This design was run with modified .lib files in place of the original ASAP7 PDK's. Gate delays, capacitances and power were changed (see the excerpt below), so these are not the results of the original ASAP7. The PDK's .lef, .gds and wire RC files are unchanged.

[config.mk]
export PLATFORM = asap7
export DESIGN_NAME = chan_demux
export DESIGN_NICKNAME = d
export VERILOG_FILES = /design/src/rtl/chan_demux_pkg.sv /design/src/rtl/chan_demux_slot.sv /design/src/rtl/chan_demux.sv
export SDC_FILE = /design/constraint.sdc
export NUM_CORES = 1
export LEC_CHECK = 0
export BC_NLDM_LIB_FILES = /design/modified/asap7sc7p5t_AO_RVT_FF_nldm_211120.lib /design/modified/asap7sc7p5t_INVBUF_RVT_FF_nldm_220122.lib /design/modified/asap7sc7p5t_OA_RVT_FF_nldm_211120.lib /design/modified/asap7sc7p5t_SIMPLE_RVT_FF_nldm_211120.lib /design/modified/asap7sc7p5t_SEQ_RVT_FF_nldm_220123.lib
export BUFFER_PORTS_ARGS = -buffer_cell BUFx2_ASAP7_75t_R
export CAP_MARGIN = 10
export CORE_ASPECT_RATIO = 1.25
export CORE_UTILIZATION = 44
export CORNER = BC
export CTS_CLUSTER_DIAMETER = 5
export DETAILED_ROUTE_END_ITERATION = 7
export PLACE_DENSITY = 0.75
export SLEW_MARGIN = 20
export SYNTH_ARGS = -nofsm -noshare
export SYNTH_HDL_FRONTEND = slang
export SYNTH_SLANG_ARGS = --single-unit
[constraint.sdc]
# times in ps, capacitances in fF
create_clock -name clk -period 220 [get_ports clk]
set_input_delay 0 -clock clk [delete_from_list [all_inputs] [get_ports clk]]
set_output_delay 0 -clock clk [all_outputs]
set_load 5 [all_outputs]
[src/rtl/chan_demux_pkg.sv]
// chan_demux_pkg: shared occupancy type and saturating counter helper for chan_demux.
package chan_demux_pkg;
  typedef enum logic [1:0] {OCC_EMPTY = 2'd0, OCC_ONE = 2'd1, OCC_TWO = 2'd2} occ_t;
  localparam logic [15:0] CNT_MAX = 16'hFFFF;
  function automatic logic [15:0] sat_inc(input logic [15:0] v);
    return (v == CNT_MAX) ? v : v + 16'd1;
  endfunction
endpackage

[src/rtl/chan_demux_slot.sv]
// chan_demux_slot: 2-entry elastic buffer; head register doubles as the output word and holds after pop.
module chan_demux_slot
  import chan_demux_pkg::*;
#(
  parameter int WIDTH = 8
) (
  input  logic             clk,
  input  logic             rst,
  input  logic             push,
  input  logic [WIDTH-1:0] push_data,
  input  logic             pop,
  output logic             full,
  output logic             valid,
  output logic [WIDTH-1:0] head_data
);
  occ_t             occ_q;
  logic [WIDTH-1:0] head_q, tail_q;
  logic             valid_q, full_q;
  always_ff @(posedge clk or posedge rst) begin
    if (rst) begin
      occ_q   <= OCC_EMPTY;
      head_q  <= '0;
      tail_q  <= '0;
      valid_q <= 1'b0;
      full_q  <= 1'b0;
    end else begin
      case (occ_q)
        OCC_EMPTY: if (push) begin
          occ_q   <= OCC_ONE;
          head_q  <= push_data;
          valid_q <= 1'b1;
        end
        OCC_ONE: if (push && pop) head_q <= push_data;
        else if (push) begin
          occ_q  <= OCC_TWO;
          tail_q <= push_data;
          full_q <= 1'b1;
        end else if (pop) begin
          occ_q   <= OCC_EMPTY;
          valid_q <= 1'b0;
        end
        OCC_TWO: if (pop) begin
          occ_q  <= OCC_ONE;
          head_q <= tail_q;
          full_q <= 1'b0;
        end
        default: begin
          occ_q   <= OCC_EMPTY;
          valid_q <= 1'b0;
          full_q  <= 1'b0;
        end
      endcase
    end
  end
  assign full      = full_q;
  assign valid     = valid_q;
  assign head_data = head_q;
endmodule

[src/rtl/chan_demux.sv]
// chan_demux: 1-to-NCHAN stream demux with per-channel 2-entry buffers and drop counter.
// Defining CHAN_DEMUX_STATS_EN adds stat_count, a saturating per-channel output-transfer counter.
module chan_demux
  import chan_demux_pkg::*;
#(
  parameter int WIDTH = 8,
  parameter int NCHAN = 4,
  parameter int CHW   = (NCHAN > 1) ? $clog2(NCHAN) : 1
) (
  input  logic                   clk,
  input  logic                   rst,
  input  logic                   in_valid,
  output logic                   in_ready,
  input  logic [CHW-1:0]         in_chan,
  input  logic [WIDTH-1:0]       in_data,
  output logic [NCHAN-1:0]       out_valid,
  input  logic [NCHAN-1:0]       out_ready,
  output logic [NCHAN*WIDTH-1:0] out_data,
  output logic [15:0]            drop_count
`ifdef CHAN_DEMUX_STATS_EN
  ,
  output logic [NCHAN*16-1:0]    stat_count
`endif
);
  localparam int NPAD = 1 << CHW;
  logic [NCHAN-1:0] full, push, pop;
  logic [NPAD-1:0]  full_x;
  logic             bad, accept;
  logic [15:0]      drop_q;
  // Tags past NCHAN are always accepted so a bad producer can never stall the bus.
  assign bad = {1'b0, in_chan} >= (CHW+1)'(NCHAN);
  always_comb begin
    full_x             = '0;
    full_x[NCHAN-1:0] = full;
  end
  assign in_ready = bad || !full_x[in_chan];
  assign accept   = in_valid && in_ready;
  assign pop      = out_valid & out_ready;
  for (genvar k = 0; k < NCHAN; k++) begin : g_ch
    assign push[k] = accept && !bad && (in_chan == CHW'(k));
    chan_demux_slot #(.WIDTH(WIDTH)) u_slot (
      .clk       (clk),
      .rst       (rst),
      .push      (push[k]),
      .push_data (in_data),
      .pop       (pop[k]),
      .full      (full[k]),
      .valid     (out_valid[k]),
      .head_data (out_data[k*WIDTH +: WIDTH])
    );
`ifdef CHAN_DEMUX_STATS_EN
    logic [15:0] stat_q;
    always_ff @(posedge clk or posedge rst) begin
      if (rst) stat_q <= '0;
      else if (pop[k]) stat_q <= sat_inc(stat_q);
    end
    assign stat_count[k*16 +: 16] = stat_q;
`endif
  end
  always_ff @(posedge clk or posedge rst) begin
    if (rst) drop_q <= '0;
    else if (accept && bad) drop_q <= sat_inc(drop_q);
  end
  assign drop_count = drop_q;
endmodule

[asap7_excerpts/config.mk]
# Some lines of asap7/config.mk
# A value set with ?= is a default, which the design's own settings replace.
export DONT_USE_CELLS          = *x1p*_ASAP7* *xp*_ASAP7*
export DONT_USE_CELLS          += SDF* ICG*
export MIN_ROUTING_LAYER       ?= M2
export MIN_CLK_ROUTING_LAYER   ?= M4
export MAX_ROUTING_LAYER       ?= M7
[asap7_excerpts/tech.lef]
# Some lines of asap7/lef/asap7_tech_1x_201209.lef
LAYER M1
  TYPE ROUTING ;
  DIRECTION VERTICAL ;
  PITCH 0.036 ;
  WIDTH 0.018 ;
END M1
LAYER M2
  TYPE ROUTING ;
  DIRECTION HORIZONTAL ;
  WIDTH 0.018 ;
  PITCH 0.045 0.036 ;
END M2
LAYER M3
  TYPE ROUTING ;
  DIRECTION VERTICAL ;
  PITCH 0.036 ;
  WIDTH 0.018 ;
END M3
LAYER M4
  TYPE ROUTING ;
  DIRECTION HORIZONTAL ;
  PITCH 0.048 ;
  WIDTH 0.024 ;
END M4
LAYER M5
  TYPE ROUTING ;
  DIRECTION VERTICAL ;
  PITCH 0.048 ;
  WIDTH 0.024 ;
END M5
LAYER M6
  TYPE ROUTING ;
  DIRECTION HORIZONTAL ;
  PITCH 0.064 ;
  WIDTH 0.032 ;
END M6
LAYER M7
  TYPE ROUTING ;
  DIRECTION VERTICAL ;
  PITCH 0.064 ;
  WIDTH 0.032 ;
  TYPE ROUTING ;
  DIRECTION VERTICAL ;
END M7
# Some lines of asap7/lef/asap7sc7p5t_28_R_1x_220121a.lef
SITE asap7sc7p5t
  CLASS CORE ;
  SIZE 0.054 BY 0.270 ;
END asap7sc7p5t
[asap7_excerpts/setRC.tcl]
# Some lines of asap7/setRC.tcl
# Resistance in kohm and capacitance in fF, per um of wire. Final timing uses extracted values instead.
set_layer_rc -layer M2 -resistance 4.62311E-02 -capacitance 1.84542E-01
set_layer_rc -layer M3 -resistance 3.63251E-02 -capacitance 1.53955E-01
set_layer_rc -layer M4 -resistance 2.03083E-02 -capacitance 1.89434E-01
set_layer_rc -layer M5 -resistance 1.93005E-02 -capacitance 1.71593E-01
set_layer_rc -layer M6 -resistance 1.18619E-02 -capacitance 1.76146E-01
set_layer_rc -layer M7 -resistance 1.25311E-02 -capacitance 1.47030E-01
set_wire_rc -signal -resistance 3.23151E-02 -capacitance 1.73323E-01
set_wire_rc -clock -resistance 5.13971E-02 -capacitance 1.44549E-01
[asap7_excerpts/modified/cells.lib]
/* modified .lib (not the original values) */
/* Excerpt of the modified library that the flow read. It holds, for a selection of cell families,
   the type with the most instances after synthesis of the first run. Some cells of the worst setup
   path after layout of the first run are included. Some of that path's arcs have their delay table,
   with only the index points near the path's slews and loads. Where several tables fit an arc's
   edges, the slowest sets its delay; tables that set no delay on this path are left out. Further
   tables are examples, with their first few index points only. All files have the units and
   conditions of the first. Everything else is left out. */
/* /design/modified/asap7sc7p5t_AO_RVT_FF_nldm_211120.lib (modified) */
library (asap7sc7p5t_AO_RVT_FF_nldm_211120) {
  delay_model : table_lookup;
  capacitive_load_unit (1,ff);
  leakage_power_unit : "1pW";
  time_unit : "1ps";
  voltage_unit : "1V";
  nom_voltage : 0.77;
  lu_table_template (delay_template_7x7_x1) {
    variable_1 : input_net_transition;
    variable_2 : total_output_net_capacitance;
  }
  cell (AO21x1_ASAP7_75t_R) {
    area : 0.08748;
    leakage_power () {
      value : 112.361;
    }
    pin (Y) {
      direction : output;
      function : "(A1 * A2) + (B)";
      timing () {
        related_pin : "A1";
        timing_sense : positive_unate;
        timing_type : combinational;
        cell_rise (delay_template_7x7_x1) {
          index_1 ("5, 10, 20");
          index_2 ("0.72, 1.44, 2.88");
          values ( \
            "10.0905, 11.952, 15.2862", \
            "10.809, 12.6735, 16.0033", \
            "11.9986, 13.8972, 17.2624" \
          );
        }
      }
    }
    pin (A1) {
      direction : input;
      capacitance : 0.80601;
      rise_capacitance : 0.80601;
      fall_capacitance : 0.795076;
    }
    pin (A2) {
      direction : input;
      capacitance : 0.824425;
      rise_capacitance : 0.824425;
      fall_capacitance : 0.824201;
    }
    pin (B) {
      direction : input;
      capacitance : 0.824802;
      rise_capacitance : 0.814863;
      fall_capacitance : 0.824802;
    }
  }
}
/* /design/modified/asap7sc7p5t_INVBUF_RVT_FF_nldm_220122.lib (modified) */
library (asap7sc7p5t_INVBUF_RVT_FF_nldm_211120) {
  lu_table_template (delay_template_7x7_x1) {
    variable_1 : input_net_transition;
    variable_2 : total_output_net_capacitance;
  }
  cell (BUFx2_ASAP7_75t_R) {
    area : 0.0729;
    leakage_power () {
      value : 96.5462;
    }
    pin (Y) {
      direction : output;
      function : "A";
    }
    pin (A) {
      direction : input;
      capacitance : 0.68091;
      rise_capacitance : 0.68091;
      fall_capacitance : 0.680513;
    }
  }
  cell (BUFx3_ASAP7_75t_R) {
    area : 0.08748;
    pin (Y) {
      direction : output;
      function : "A";
      timing () {
        related_pin : "A";
        timing_sense : positive_unate;
        timing_type : combinational;
        cell_fall (delay_template_7x7_x1) {
          index_1 ("10, 20, 40");
          index_2 ("11.52, 23.04, 46.08");
          values ( \
            "14.6624, 20.4799, 31.9391", \
            "16.6454, 22.4582, 33.9053", \
            "19.7988, 25.6393, 37.0924" \
          );
        }
      }
    }
    pin (A) {
      direction : input;
      capacitance : 0.818345;
      rise_capacitance : 0.818172;
      fall_capacitance : 0.818345;
    }
  }
  cell (INVx1_ASAP7_75t_R) {
    area : 0.04374;
    leakage_power () {
      value : 34.5732;
    }
    pin (Y) {
      direction : output;
      function : "!A";
      timing () {
        related_pin : "A";
        timing_sense : negative_unate;
        timing_type : combinational;
        cell_fall (delay_template_7x7_x1) {
          index_1 ("10, 20, 40");
          index_2 ("0.72, 1.44, 2.88");
          values ( \
            "5.26028, 7.06367, 10.119", \
            "6.62285, 9.04258, 12.7794", \
            "8.32241, 11.5849, 16.6379" \
          );
        }
      }
    }
    pin (A) {
      direction : input;
      capacitance : 0.895668;
      rise_capacitance : 0.895618;
      fall_capacitance : 0.895668;
    }
  }
}
/* /design/modified/asap7sc7p5t_OA_RVT_FF_nldm_211120.lib (modified) */
library (asap7sc7p5t_OA_RVT_FF_nldm_211120) {
  lu_table_template (delay_template_7x7_x1) {
    variable_1 : input_net_transition;
    variable_2 : total_output_net_capacitance;
  }
  power_lut_template (power_template_7x7_x1) {
    variable_1 : input_transition_time;
    variable_2 : total_output_net_capacitance;
  }
  cell (OA21x2_ASAP7_75t_R) {
    area : 0.10206;
    leakage_power () {
      value : 151.543;
    }
    pin (Y) {
      direction : output;
      function : "(A1 * B) + (A2 * B)";
      timing () {
        related_pin : "B";
        timing_sense : positive_unate;
        timing_type : combinational;
        when : "(A1 * !A2)";
        cell_rise (delay_template_7x7_x1) {
          index_1 ("10, 20");
          index_2 ("1.44, 2.88");
          values ( \
            "13.0254, 14.9629", \
            "14.388, 16.3227" \
          );
        }
      }
      internal_power () {
        related_pin : "B";
        when : "(!A1 * A2)";
        rise_power (power_template_7x7_x1) {
          index_1 ("5, 10, 20");
          index_2 ("1.44, 2.88, 5.76");
          values ( \
            "0.159192, 0.166559, 0.174768", \
            "0.154866, 0.161744, 0.17039", \
            "0.151379, 0.156301, 0.159333" \
          );
        }
      }
    }
    pin (A1) {
      direction : input;
      capacitance : 0.593623;
      rise_capacitance : 0.585715;
      fall_capacitance : 0.593623;
    }
    pin (A2) {
      direction : input;
      capacitance : 0.62255;
      rise_capacitance : 0.62255;
      fall_capacitance : 0.622484;
    }
    pin (B) {
      direction : input;
      capacitance : 0.610868;
      rise_capacitance : 0.610868;
      fall_capacitance : 0.604082;
    }
  }
}
/* /design/modified/asap7sc7p5t_SIMPLE_RVT_FF_nldm_211120.lib (modified) */
library (asap7sc7p5t_SIMPLE_RVT_FF_nldm_250407) {
  lu_table_template (delay_template_7x7) {
    variable_1 : input_net_transition;
    variable_2 : total_output_net_capacitance;
  }
  power_lut_template (power_template_7x7) {
    variable_1 : input_transition_time;
    variable_2 : total_output_net_capacitance;
  }
  cell (AND3x1_ASAP7_75t_R) {
    area : 0.08748;
    cell_leakage_power : 100.592;
    leakage_power () {
      value : 100.592;
    }
    pin (Y) {
      direction : output;
      function : "(A * B * C)";
      timing () {
        related_pin : "A";
        timing_sense : positive_unate;
        timing_type : combinational;
        cell_rise (delay_template_7x7) {
          index_1 ("5, 10, 20");
          index_2 ("0.72, 1.44");
          values ( \
            "11.0637, 12.8619", \
            "11.9458, 13.7339", \
            "13.6942, 15.4917" \
          );
        }
      }
    }
    pin (A) {
      direction : input;
      capacitance : 0.718654;
      rise_capacitance : 0.717664;
      fall_capacitance : 0.718654;
    }
    pin (B) {
      direction : input;
      capacitance : 0.673692;
      rise_capacitance : 0.673692;
      fall_capacitance : 0.661404;
    }
    pin (C) {
      direction : input;
      capacitance : 0.709959;
      rise_capacitance : 0.709959;
      fall_capacitance : 0.696826;
    }
  }
  cell (NAND2x1_ASAP7_75t_R) {
    area : 0.08748;
    cell_leakage_power : 119.027;
    leakage_power () {
      value : 119.027;
    }
    pin (Y) {
      direction : output;
      function : "(!A) + (!B)";
      timing () {
        related_pin : "B";
        timing_sense : negative_unate;
        timing_type : combinational;
        cell_rise (delay_template_7x7) {
          index_1 ("10, 20, 40");
          index_2 ("0.72, 1.44, 2.88");
          values ( \
            "8.11602, 10.313, 14.4458", \
            "10.448, 13.3536, 17.9554", \
            "13.8629, 17.6696, 23.7109" \
          );
        }
      }
      internal_power () {
        related_pin : "B";
        rise_power (power_template_7x7) {
          index_1 ("5, 10");
          index_2 ("0.72, 1.44, 2.88");
          values ( \
            "0.274532, 0.300152, 0.323594", \
            "0.250389, 0.272617, 0.298472" \
          );
        }
      }
    }
    pin (A) {
      direction : input;
      capacitance : 1.26241;
      rise_capacitance : 1.26241;
      fall_capacitance : 1.22301;
    }
    pin (B) {
      direction : input;
      capacitance : 1.26424;
      rise_capacitance : 1.26236;
      fall_capacitance : 1.26424;
    }
  }
  cell (NOR2x1_ASAP7_75t_R) {
    area : 0.08748;
    cell_leakage_power : 61.9284;
    leakage_power () {
      value : 61.9284;
    }
    pin (Y) {
      direction : output;
      function : "(!A * !B)";
      timing () {
        related_pin : "A";
        timing_sense : negative_unate;
        timing_type : combinational;
        cell_rise (delay_template_7x7) {
          index_1 ("5, 10, 20");
          index_2 ("0.72, 1.44, 2.88");
          values ( \
            "4.94239, 6.31843, 9.00979", \
            "5.83015, 7.25011, 9.95494", \
            "6.97387, 8.66686, 11.6724" \
          );
        }
      }
    }
    pin (A) {
      direction : input;
      capacitance : 1.24196;
      rise_capacitance : 1.20013;
      fall_capacitance : 1.24196;
    }
    pin (B) {
      direction : input;
      capacitance : 1.25878;
      rise_capacitance : 1.25878;
      fall_capacitance : 1.25654;
    }
  }
  cell (OR3x1_ASAP7_75t_R) {
    area : 0.08748;
    cell_leakage_power : 102.657;
    leakage_power () {
      value : 102.657;
    }
    pin (Y) {
      direction : output;
      function : "(A) + (B) + (C)";
    }
    pin (A) {
      direction : input;
      capacitance : 0.745212;
      rise_capacitance : 0.745212;
      fall_capacitance : 0.743812;
    }
    pin (B) {
      direction : input;
      capacitance : 0.699033;
      rise_capacitance : 0.685664;
      fall_capacitance : 0.699033;
    }
    pin (C) {
      direction : input;
      capacitance : 0.736746;
      rise_capacitance : 0.721806;
      fall_capacitance : 0.736746;
    }
  }
  cell (OR5x2_ASAP7_75t_R) {
    area : 0.13122;
    pin (Y) {
      direction : output;
      function : "(A) + (B) + (C) + (D) + (E)";
      timing () {
        related_pin : "B";
        timing_sense : positive_unate;
        timing_type : combinational;
        cell_fall (delay_template_7x7) {
          index_1 ("5, 10, 20, 40");
          index_2 ("2.88, 5.76, 11.52, 23.04");
          values ( \
            "41.4992, 47.6818, 57.6635, 74.483", \
            "42.5728, 48.7536, 58.7325, 75.5573", \
            "44.8053, 50.9883, 60.9584, 77.7974", \
            "49.564, 55.7262, 65.7154, 82.5352" \
          );
        }
      }
    }
    pin (A) {
      direction : input;
      capacitance : 0.64668;
      rise_capacitance : 0.64668;
      fall_capacitance : 0.644969;
    }
    pin (B) {
      direction : input;
      capacitance : 0.595699;
      rise_capacitance : 0.582741;
      fall_capacitance : 0.595699;
    }
    pin (C) {
      direction : input;
      capacitance : 0.593432;
      rise_capacitance : 0.579685;
      fall_capacitance : 0.593432;
    }
    pin (D) {
      direction : input;
      capacitance : 0.59329;
      rise_capacitance : 0.57869;
      fall_capacitance : 0.59329;
    }
    pin (E) {
      direction : input;
      capacitance : 0.641139;
      rise_capacitance : 0.6257;
      fall_capacitance : 0.641139;
    }
  }
  cell (TIEHIx1_ASAP7_75t_R) {
    area : 0.04374;
    cell_leakage_power : 1.13295;
    leakage_power () {
      value : 1.13295;
    }
    pin (H) {
      direction : output;
      function : "1";
    }
  }
}
/* /design/modified/asap7sc7p5t_SEQ_RVT_FF_nldm_220123.lib (modified) */
library (asap7sc7p5t_SEQ_RVT_FF_nldm_220123) {
  lu_table_template (delay_template_7x7) {
    variable_1 : input_net_transition;
    variable_2 : total_output_net_capacitance;
  }
  power_lut_template (passive_power_template_7x1) {
    variable_1 : input_transition_time;
  }
  cell (DFFASRHQNx1_ASAP7_75t_R) {
    area : 0.37908;
    leakage_power () {
      value : 192.578;
    }
    pin (QN) {
      direction : output;
      function : "IQN";
      timing () {
        related_pin : "CLK";
        timing_sense : non_unate;
        timing_type : rising_edge;
        cell_rise (delay_template_7x7) {
          index_1 ("10, 20, 40");
          index_2 ("2.88, 5.76, 11.52");
          values ( \
            "39.7017, 47.7328, 61.4278", \
            "41.9491, 49.9827, 63.6725", \
            "45.2096, 53.2426, 66.9269" \
          );
        }
      }
    }
    pin (CLK) {
      direction : input;
      capacitance : 0.508184;
      rise_capacitance : 0.508184;
      fall_capacitance : 0.507988;
      internal_power () {
        when : "(!D * !RESETN * !SETN * !QN)";
        rise_power (passive_power_template_7x1) {
          index_1 ("5, 10");
          values ( \
            "0.351225, 0.346143" \
          );
        }
      }
    }
    pin (D) {
      direction : input;
      capacitance : 0.629663;
      rise_capacitance : 0.629663;
      fall_capacitance : 0.626716;
    }
    pin (RESETN) {
      direction : input;
      capacitance : 0.810938;
      rise_capacitance : 0.810938;
      fall_capacitance : 0.808306;
    }
    pin (SETN) {
      direction : input;
      capacitance : 1.1761;
      rise_capacitance : 1.17373;
      fall_capacitance : 1.1761;
    }
    ff (IQN,IQNN) {
      clear : "!SETN";
      clocked_on : "CLK";
      next_state : "!D";
      preset : "!RESETN";
    }
  }
}
# results with the modified .lib
# The excerpt's cells in the synthesized netlist of the first run
synth_cell_usage:
  columns: ["cell_type", "n", "total_area_um2"]
  rows:
  - ["DFFASRHQNx1", 80, 30.326]
  - ["NAND2x1", 72, 6.299]
  - ["INVx1", 62, 2.712]
  - ["OA21x2", 42, 4.287]
  - ["AO21x1", 37, 3.237]
  - ["BUFx2", 32, 2.333]
  - ["NOR2x1", 20, 1.750]
  - ["OR3x1", 12, 1.050]
  - ["AND3x1", 8, 0.700]
  - ["OR5x2", 1, 0.131]
  - ["BUFx3", 1, 0.087]
  - ["TIEHIx1", 1, 0.044]
  - ["other types (24)", 84, 9.987]
  - ["all cells", 452, 62.942]

# Cell delays on the worst setup path of the routed design of the first run
# Loads are pin plus wire capacitance. Wire resistance can move a delay away from a plain table lookup.
layout_launch:
  path_type: "register -> register"
  launch_clock_arrival_ps: 29.6
layout_path_arcs:
  columns: ["cell_type", "arc", "edges", "input_wire_delay_ps", "input_slew_ps", "load_cap_fF", "cell_delay_ps"]
  rows:
  - ["DFFASRHQNx1", "CLK to QN", "rise to rise", 0.0, 11.6, 4.38, 44.1]
  - ["INVx1", "A to Y", "rise to fall", 0.2, 30.9, 2.69, 14.1]
  - ["OR5x2", "B to Y", "fall to fall", 0.3, 18.4, 6.43, 51.6]
  - ["OR3x1", "C to Y", "fall to fall", 0.4, 30.3, 0.97, 26.5]
  - ["BUFx3", "A to Y", "fall to fall", 0.1, 11.4, 19.64, 17.3]
  - ["NAND2x1", "B to Y", "fall to rise", 3.7, 27.3, 0.81, 12.1]
  - ["OA21x2", "B to Y", "rise to rise", 0.1, 13.8, 0.80, 12.7]
layout_path_end:
  arrival_time_ps: 212.8
  required_time_ps: 239.2
  path_slack_ps: 26.5

# results with the modified .lib
==> results of run 1 <==
[through the flow]
| step | total power, mW | worst slack, ps | cells | area, sq um |
|---|---|---|---|---|
| floorplan | 0.9268 | 41.32 | 546 | 67.05 |
| global placement | 0.9860 | 34.58 | 671 | 71.72 |
| detailed placement | 0.9914 | 29.81 | 671 | 71.72 |
| CTS | 1.365 | 27.97 | 716 | 75.50 |
| global route | 1.395 | 21.51 | 716 | 75.50 |
| finish | 1.360 | 26.47 | 716 | 75.50 |
[routing by layer]
layer,global-route usage (%),share of wire (%),up-vias
M7,0,0,-
M3,17.19,51,288
M4,2.610,13,49
M1,-,-,1703
M2,17.43,33,2431
M5,2.737,3.6,0
M6,0,0,0
[sequential cells by signal, summed over array words and instances, names as in the netlist]
name                   cells
g_ch.u_slot.valid          4
g_ch.u_slot.head_data     32
g_ch.u_slot.full           4
g_ch.u_slot.occ_q          8
g_ch.u_slot.tail_q        32
[power by group through the flow]
stage	sequential (mW)	clock (mW)	combinational [mW]
2_1_floorplan	0.656	0	0.271
3_3_place_gp	0.666	0	0.320
3_5_place_dp	0.667	0	0.324
4_1_cts	0.657	0.367	0.340
5_1_grt	0.660	0.382	0.354
6_report	0.657	0.364	0.339
[worst max-delay path, stage by stage, from the launching register on]
cell         delay [ps]
DFFASRHQNx1          44
INVx1                14
OR5x2                52
OR3x1                26
BUFx3                17
NAND2x1              12
OA21x2               13
[cell type report]
cell class              instances  share of cell area, %
clock buffers                  12                  1.873
clock inverters                 4                 0.3283
inverters                      64                  3.805
multi-input cells             269                  35.21
flip-flops and latches         80                  40.17
well taps                      98                  3.785
tie cells                      96                  5.562
repair buffers                 93                  9.270
[kinds of logic (layout without fill, tap and decap cells)]
logic type	count (synthesis)	in the layout	share of synthesized area, %
AO/OA/AOI/OAI	135	135	22.93
buffers and inverters	101	173	9.451
flip-flops	80	80	48.18
other	2	96	0.1390
AND/OR/NAND/NOR	134	134	19.30
[synthesized netlist by cell type (all sizes together)]
library cell,instances,area [sq um]
AO21,38,3.339
AO31,1,0.2333
OA31,1,0.2187
OA21,42,4.287
AO32,11,1.283
OR4,2,0.2187
TIEHI,1,0.04374
TIELO,1,0.04374
AO22,10,1.312
BUF,37,3.091
OR3,12,1.050
AND4,4,0.4666
OA22,1,0.1458
NOR2,21,1.895
AND3,8,0.6998
NOR3,1,0.1604
INV,64,2.858
OA211,6,0.6998
DFFASRHQN,80,30.33
AOI21,3,0.3499
OR2,3,0.2624
AND2,7,0.6124
OR5,2,0.2479
AND5,2,0.2333
OAI21,22,2.566
NAND2,72,6.299
[worst paths after layout]
path,startpoint,endpoint,slack [ps],depth (start not counted)
min reg2reg,g_ch[1].u_slot.head_data[3],g_ch[1].u_slot.head_data[3],31,1
max in group asynchronous,rst,g_ch[2].u_slot.occ_q[0],195,5
max reg2reg,g_ch[2].u_slot.occ_q[1],g_ch[2].u_slot.tail_q[3],26,6
max,g_ch[2].u_slot.occ_q[1],g_ch[2].u_slot.tail_q[3],26,6
min,rst,g_ch[3].u_slot.tail_q[3],-2,5
min in group clk,out_ready[0],g_ch[0].u_slot.occ_q[1],2,4
[timing repair]
| action | CTS | global route |
|---|---|---|
| hold buffers | 29 | 0 |
| resized for setup | 0 | 0 |
| hold endpoints to repair | 152 | 0 |
==> metrics, run 1 <==
global-route wire length before repair ~2000 um; CTS Sinks 80; H-tree levels 3; ant diodes 0; CTS tree done; M2 wire length about 420 um; library cells used by synthesis 36; Area Growth Syn to Fin 19.94%; Num CTS Buffers 9; largest net degree at the start of global routing between 80 and 90; data arrival time of the worst path 213 ps; Root Buffer BUFx4; max cap viols 0; pwr dens 18010 nW/um^2; Clk Latency, worst-skew pair a little over 30 ps; Crit Path Max Fanout 18; gr ovfl total 0; All-Layer GR Usage between 8 and 9%; Psw roughly 0.48 mW; CP Data Required Time 239 ps; clk slew on worst S/H paths approximately 13 ps; Initial DRC Count approximately 130; CP Class reg -> reg; commonest non-fill, non-tap cell in the layout BUFx2; Tmin final between 150 and 200 ps; Tcrit/Tclk final between 80% and 90%; Gate power share approximately a quarter; Worst Hold Class in -> async; Sw Ratio between 30% and 40%; synthesized flop and latch total 80; postcts setup bufs 0; Ys Warns 1; routed wire length between 1000 and 1500 um; WL M3 659 um; I/O Pins 70; Leak Pwr between 50 and 60 nW; Die X 12.70 um; Pre-Repair DR Iteration Count 2; Fillers about 770; failing checks hold timing; Port Buf Inserts 53; Sum Neg Setup Slack 0 ps; Cells after Synth about 450; Post-Syn Area roughly 63 sq um; RSZ-0062 raised after global routing no; Util after Layout between 50% and 60%; maximum VDD drop between 9000 and 10000 uV; hold_ws -1.905 ps; crit end category flop; Mean Syn Cell Area approximately 0.14 sq um; # nets final between 600 and 700; Slew Limit Headroom about three quarters; WL M4 about 160 um; status complete, but fails checks; clock share of power a little over a quarter; Reg area 30.33 sq um; most frequent cells in the layout BUFx2 (82), DFFASRHQNx1 (80), TIEHIx1 (80); max-slew violations 0; share of cells above drive strength 1 29.29%; row count between 40 and 50; DRT antenna net count 0; core area around 140 sq um; WL/cell approximately 1.8 um; Initial Utilization between 40% and 50%; Die Span Y around 15 um; area used by multi-input combinational logic 26.58 sq um; worst slew pin tran 83.02 ps; Seq pwr share 48.3%; register area share after synthesis 48.18%; internal power roughly 0.88 mW; Die ar. 195.2 sq um; number of remaining DRC errors 0; DP HPWL around 860 um; Max Clock Skew 2.096 ps; startpoint types flop; DR vias/cell between 6 and 7; via count about 4500; GPL Wtd Cong roughly 0.55; Longest Clk Path Bufs 2; FMAX between 5000 and 6000 MHz; final hold vios 24; Setup violations, final 0; vias in the first global route 4169
Note: power is estimated with default switching activity, not from simulation.
==> inputs of run 2 (changes only) <==
--- a/config.mk
+++ b/config.mk
@@ -8,12 +8,13 @@
 export BC_NLDM_LIB_FILES = /design/modified/asap7sc7p5t_AO_RVT_FF_nldm_211120.lib /design/modified/asap7sc7p5t_INVBUF_RVT_FF_nldm_220122.lib /design/modified/asap7sc7p5t_OA_RVT_FF_nldm_211120.lib /design/modified/asap7sc7p5t_SIMPLE_RVT_FF_nldm_211120.lib /design/modified/asap7sc7p5t_SEQ_RVT_FF_nldm_220123.lib
 export BUFFER_PORTS_ARGS = -buffer_cell BUFx2_ASAP7_75t_R
 export CAP_MARGIN = 10
-export CORE_ASPECT_RATIO = 1.25
+export CORE_ASPECT_RATIO = 0.9
 export CORE_UTILIZATION = 44
 export CORNER = BC
 export CTS_CLUSTER_DIAMETER = 5
 export DETAILED_ROUTE_END_ITERATION = 7
 export PLACE_DENSITY = 0.75
+export REMOVE_ABC_BUFFERS = 1
 export SLEW_MARGIN = 20
 export SYNTH_ARGS = -nofsm -noshare
 export SYNTH_HDL_FRONTEND = slang
# results with the modified .lib
==> metrics, run 2 (synthesized netlist as in run 1, its figures left out) <==
clock share of power ~28%; Root Buffer BUFx4; Sum Neg Setup Slack 0 ps; Area Growth Syn to Fin 19.13%; FF-to-FF End g_ch[0].u_slot.tail_q[2]; WL/cell roughly 1.9 um; I/O Pins 70; GRT Max-Usage Layer M2; most frequent cells in the layout BUFx2 (85), DFFASRHQNx1 (80), TIEHIx1 (80); max cap viols 0; max-slew violations 0; final hold vios 0; Longest Clk Path Bufs 2; Clk Latency, worst-skew pair just over 30 ps; crit end category flop; M2 wire length ~500 um; CP Data Required Time between 200 and 250 ps; startpoint types flop; Die Span Y between 10 and 15 um; Port Buf Inserts 53; dpl cell area around 70 sq um; commonest non-fill, non-tap cell in the layout BUFx2; H-tree levels 3; M2 global-route usage 20.27%; number of remaining DRC errors 0; postcts setup bufs 0; Slew Limit Headroom slightly below 60%; Max Clock Skew approximately 2.4 ps; Fillers 745; clk slew on worst S/H paths between 10 and 15 ps; Initial Utilization a little under half; Tmin final a little over 200 ps; ant diodes 0; Num CTS Buffers 9; RSZ-0062 raised after global routing no; row count 41; CTS Sinks 80; global-route wire length before repair about 2100 um; worst r2r src g_ch[0].u_slot.occ_q[1]; Sw Ratio about a third; DR vias/cell 6.537; # nets final around 630; post-layout power roughly 1.4 mW; Crit Path Max Fanout 17; All-Layer GR Usage around 8.6%; CTS tree done; share of cells above drive strength 1 29.06%; internal power roughly 0.91 mW; Worst Hold Class in -> async; Seq pwr share a little under half; status complete, no violations; DP HPWL 851.7 um; via count roughly 4600; routed wire length 1337 um; core area between 100 and 150 sq um; Gate power share 24.5%; FMAX ~5000 MHz; post-route cell area roughly 75 sq um; Psw between 0.4 and 0.5 mW; Initial DRC Count 117; R2R Setup Slk 18 ps; Leak Pwr approximately 53 nW; vias in the first global route roughly 4200; maximum VDD drop around 6000 uV; WL M4 between 150 and 200 um; pwr dens approximately 18000 nW/um^2; DRT antenna net count 0; M3 Use GR about 17%; FF-to-FF path depth 5; WL M3 about 640 um; Setup violations, final 0; Die ar. between 150 and 200 sq um; GPL Wtd Cong between 0.5 and 0.6; M4 usage in global routing about 3.2%; Pre-Repair DR Iteration Count 4; worst slew pin tran about 140 ps; Tcrit/Tclk final 91.69%; largest net degree at the start of global routing just over 80; data arrival time of the worst path about 220 ps; CP Class reg -> reg; gr ovfl total 0; Die X ~15 um
run 2: cell count changes in the layout (fill, tap and decap cells not counted), sizes merged:
cell	before	now
BUF	105	106
INV	68	65
run 2: how the worst max path moves through the flow:
stage                            start                  endpoint  slack, ps
2_1_floorplan  g_ch[2].u_slot.occ_q[1]  g_ch[2].u_slot.tail_q[0]        0.8
3_3_place_gp   g_ch[0].u_slot.occ_q[1]  g_ch[0].u_slot.tail_q[5]         30
3_5_place_dp   g_ch[0].u_slot.occ_q[1]  g_ch[0].u_slot.tail_q[5]         25
4_1_cts        g_ch[0].u_slot.occ_q[1]  g_ch[0].u_slot.tail_q[4]         22
5_1_grt        g_ch[0].u_slot.occ_q[1]  g_ch[0].u_slot.tail_q[4]         12
6_report       g_ch[0].u_slot.occ_q[1]  g_ch[0].u_slot.tail_q[2]         18
run 2: final cells by class:
cell class | count | area [sq um] | share of cell area, %
Clock buffer | 15 | 1.735 | 2.314
Clock inverter | 1 | 0.07290 | 0.09722
Inverter | 64 | 2.872 | 3.830
Multi-Input combinational cell | 269 | 26.58 | 35.45
Sequential cell | 80 | 30.33 | 40.44
Tap cell | 82 | 2.391 | 3.189
Tie cell | 96 | 4.199 | 5.600
Timing Repair Buffer | 91 | 6.809 | 9.080
run 2: through the flow:
step / hold slack (ps) / cells / util [%] / setup WS, ps
finish: 0.3511 / 698 / 54.07 / 18.28
detailed placement: 16.61 / 652 / 51.19 / 24.77
floorplan: 2.959 / 509 / - / 0.7728
global placement: 16.34 / 652 / 51.19 / 29.63
CTS: 0.1965 / 698 / 54.07 / 21.83
global route: 0.2241 / 698 / 54.07 / 11.60
run 2: worst max-delay path, cell delays in order, from the launching register on:
cell	delay, ps
DFFASRHQNx1	46
INVx1	12
OR5x1	49
OR2x2	47
NAND2x1	17
OA21x2	13
run 2: repair_timing:
item                      4_1_cts  5_1_grt
gates resized for setup         0        0
hold endpoints to repair      149        0
hold buffers                   30        0
run 2: layer usage:
metal / up-vias / share of wire (%)
M3: 277 / 48
M2: 2545 / 38
M4: 42 / 12
M5: 0 / 2.7
M7: - / 0
M1: 1699 / -
M6: 0 / 0
run 2: power groups by stage:
stage,clock network (mW),logic [mW],registers (mW)
finish,0.387,0.339,0.657
global route,0.409,0.355,0.661
CTS,0.390,0.340,0.657
detailed placement,0,0.324,0.667
global placement,0,0.321,0.666
floorplan,0,0.246,0.662
==> inputs of run 3 (changes only) <==
==> constraint.sdc (replaced) <==
# times in ps, capacitances in fF
create_clock -name clk -period 220 [get_ports clk]
set_input_delay 22 -clock clk [delete_from_list [all_inputs] [get_ports clk]]
set_output_delay 22 -clock clk [all_outputs]
set_load 5 [all_outputs]
# results with the modified .lib
==> metrics, run 3 (synthesized netlist as in run 1, its figures left out) <==
Leak Pwr 51.38 nW; DP HPWL around 850 um; postcts setup bufs 0; clk slew on worst S/H paths between 10 and 15 ps; CP Data Required Time about 240 ps; CTS Sinks 80; CTS tree done; dpl cell area between 70 and 80 sq um; FF-to-FF End g_ch[2].u_slot.tail_q[4]; Initial DRC Count roughly 140; data arrival time of the worst path approximately 210 ps; crit end category flop; Port Buf Inserts 53; FF-to-FF path depth 6; number of remaining DRC errors 0; final hold vios 0; status complete, no violations; hold endpoint g_ch[1].u_slot.occ_q[1]; Die X 14.61 um; worst slew pin tran between 100 and 150 ps; DRT antenna net count 0; Slew Limit Headroom between 60% and 70%; pwr dens 18290 nW/um^2; Longest Clk Path Bufs 2; All-Layer GR Usage 7.751%; maximum VDD drop 5490 uV; gr ovfl total 0; I/O Pins 70; Tcrit/Tclk final roughly 87%; Num CTS Buffers 9; R2R Setup Slk around 29 ps; core area 138.7 sq um; max-slew violations 0; GPL Wtd Cong roughly 0.54; post-route cell area 72.68 sq um; Pre-Repair DR Iteration Count 2; Setup violations, final 0; H-tree levels 3; post-cts sizing count 0; Root Buffer BUFx4; hold path depth 3; Max Clock Skew slightly below 2 ps; # nets final 600; Area Growth Syn to Fin 15.47%; min-delay src out_ready[1]; Initial Utilization 45.38%; DR vias/cell roughly 6.5; Setup WS post-layout ~29 ps; cell count after placement roughly 650; Clk Latency, worst-skew pair 31 ps; hold-fix buffers at CTS 0; routed wire length about 1200 um; Final Non-Filler Cells between 600 and 700; via count 4375; Die ar. between 150 and 200 sq um; ant diodes 0; largest net degree at the start of global routing 37; CP Class reg -> reg; row count between 40 and 50; vias in the first global route approximately 4000; Die Span Y roughly 13 um; Crit Path Max Fanout 18; WL/cell between 1.5 and 2 um; max cap viols 0; most frequent cells in the layout DFFASRHQNx1 (80), TIEHIx1 (80), NAND2x1 (72); Tmin final around 190 ps; RSZ-0062 raised after global routing no; Worst Hold Class in -> reg; Util after Layout 52.41%; Fillers about 750; dpl ws 31.03 ps; share of cells above drive strength 1 25.68%; worst r2r src g_ch[2].u_slot.occ_q[1]; global-route wire length before repair 1943 um; startpoint types flop; Sum Neg Setup Slack 0 ps; FMAX 5227 MHz
==> run 3: per-stage QoR <==
stage                     power (mW)  hold slack [ps]
after global placement        0.9871            31.01
after CTS                      1.338            5.865
final                          1.330            7.136
after global routing           1.371            5.654
after detailed placement      0.9922            31.28
after floorplan               0.9080            24.96
==> run 3: worst max path at each step <==
stage	start	depth (start not counted)	endpoint	slack, ps
after global placement	g_ch[2].u_slot.occ_q[1]	6	g_ch[2].u_slot.tail_q[4]	35
after global routing	g_ch[0].u_slot.occ_q[1]	6	g_ch[0].u_slot.tail_q[6]	25
after detailed placement	g_ch[2].u_slot.occ_q[1]	6	g_ch[2].u_slot.tail_q[6]	31
after floorplan	g_ch[2].u_slot.occ_q[1]	5	g_ch[2].u_slot.tail_q[0]	0.8
final	g_ch[2].u_slot.occ_q[1]	6	g_ch[2].u_slot.tail_q[4]	29
after CTS	g_ch[2].u_slot.occ_q[1]	6	g_ch[2].u_slot.tail_q[6]	30
==> run 3: critical path, stage by stage (launching register included) <==
cell         delay (ps)
DFFASRHQNx1          44
INVx1                14
OR5x2                51
OR3x1                26
BUFx3                18
NAND2x1              11
OA21x2               13
==> run 3: cell type report <==
class	instances	area, sq um	area share (%)
inverters	64	2.872	3.952
tie cells	96	4.199	5.777
clock buffers	14	1.458	2.006
clock inverters	2	0.1166	0.1605
repair buffers	63	4.739	6.520
well taps	82	2.391	3.290
multi-input cells	269	26.58	36.57
flip-flops and latches	80	30.33	41.73
==> run 3: power by group <==
group / total [mW] / switching (mW) / internal, mW
combinational: 0.323 / 0.201 / 0.123
sequential: 0.657 / 0.0755 / 0.582
clock: 0.349 / 0.187 / 0.162
total: 1.33 / 0.463 / 0.867
==> run 3: per-layer routing <==
metal / track usage, % / wire length, um / up-vias / part of all wire (%)
M1: - / - / 1643 / -
M2: 18.99 / 473 / 2389 / 40
M3: 13.91 / 546 / 300 / 46
M4: 3.690 / 142 / 43 / 12
M5: 1.868 / 33 / 0 / 2.8
M6: 0 / 0 / 0 / 0
M7: 0 / 0 / - / 0
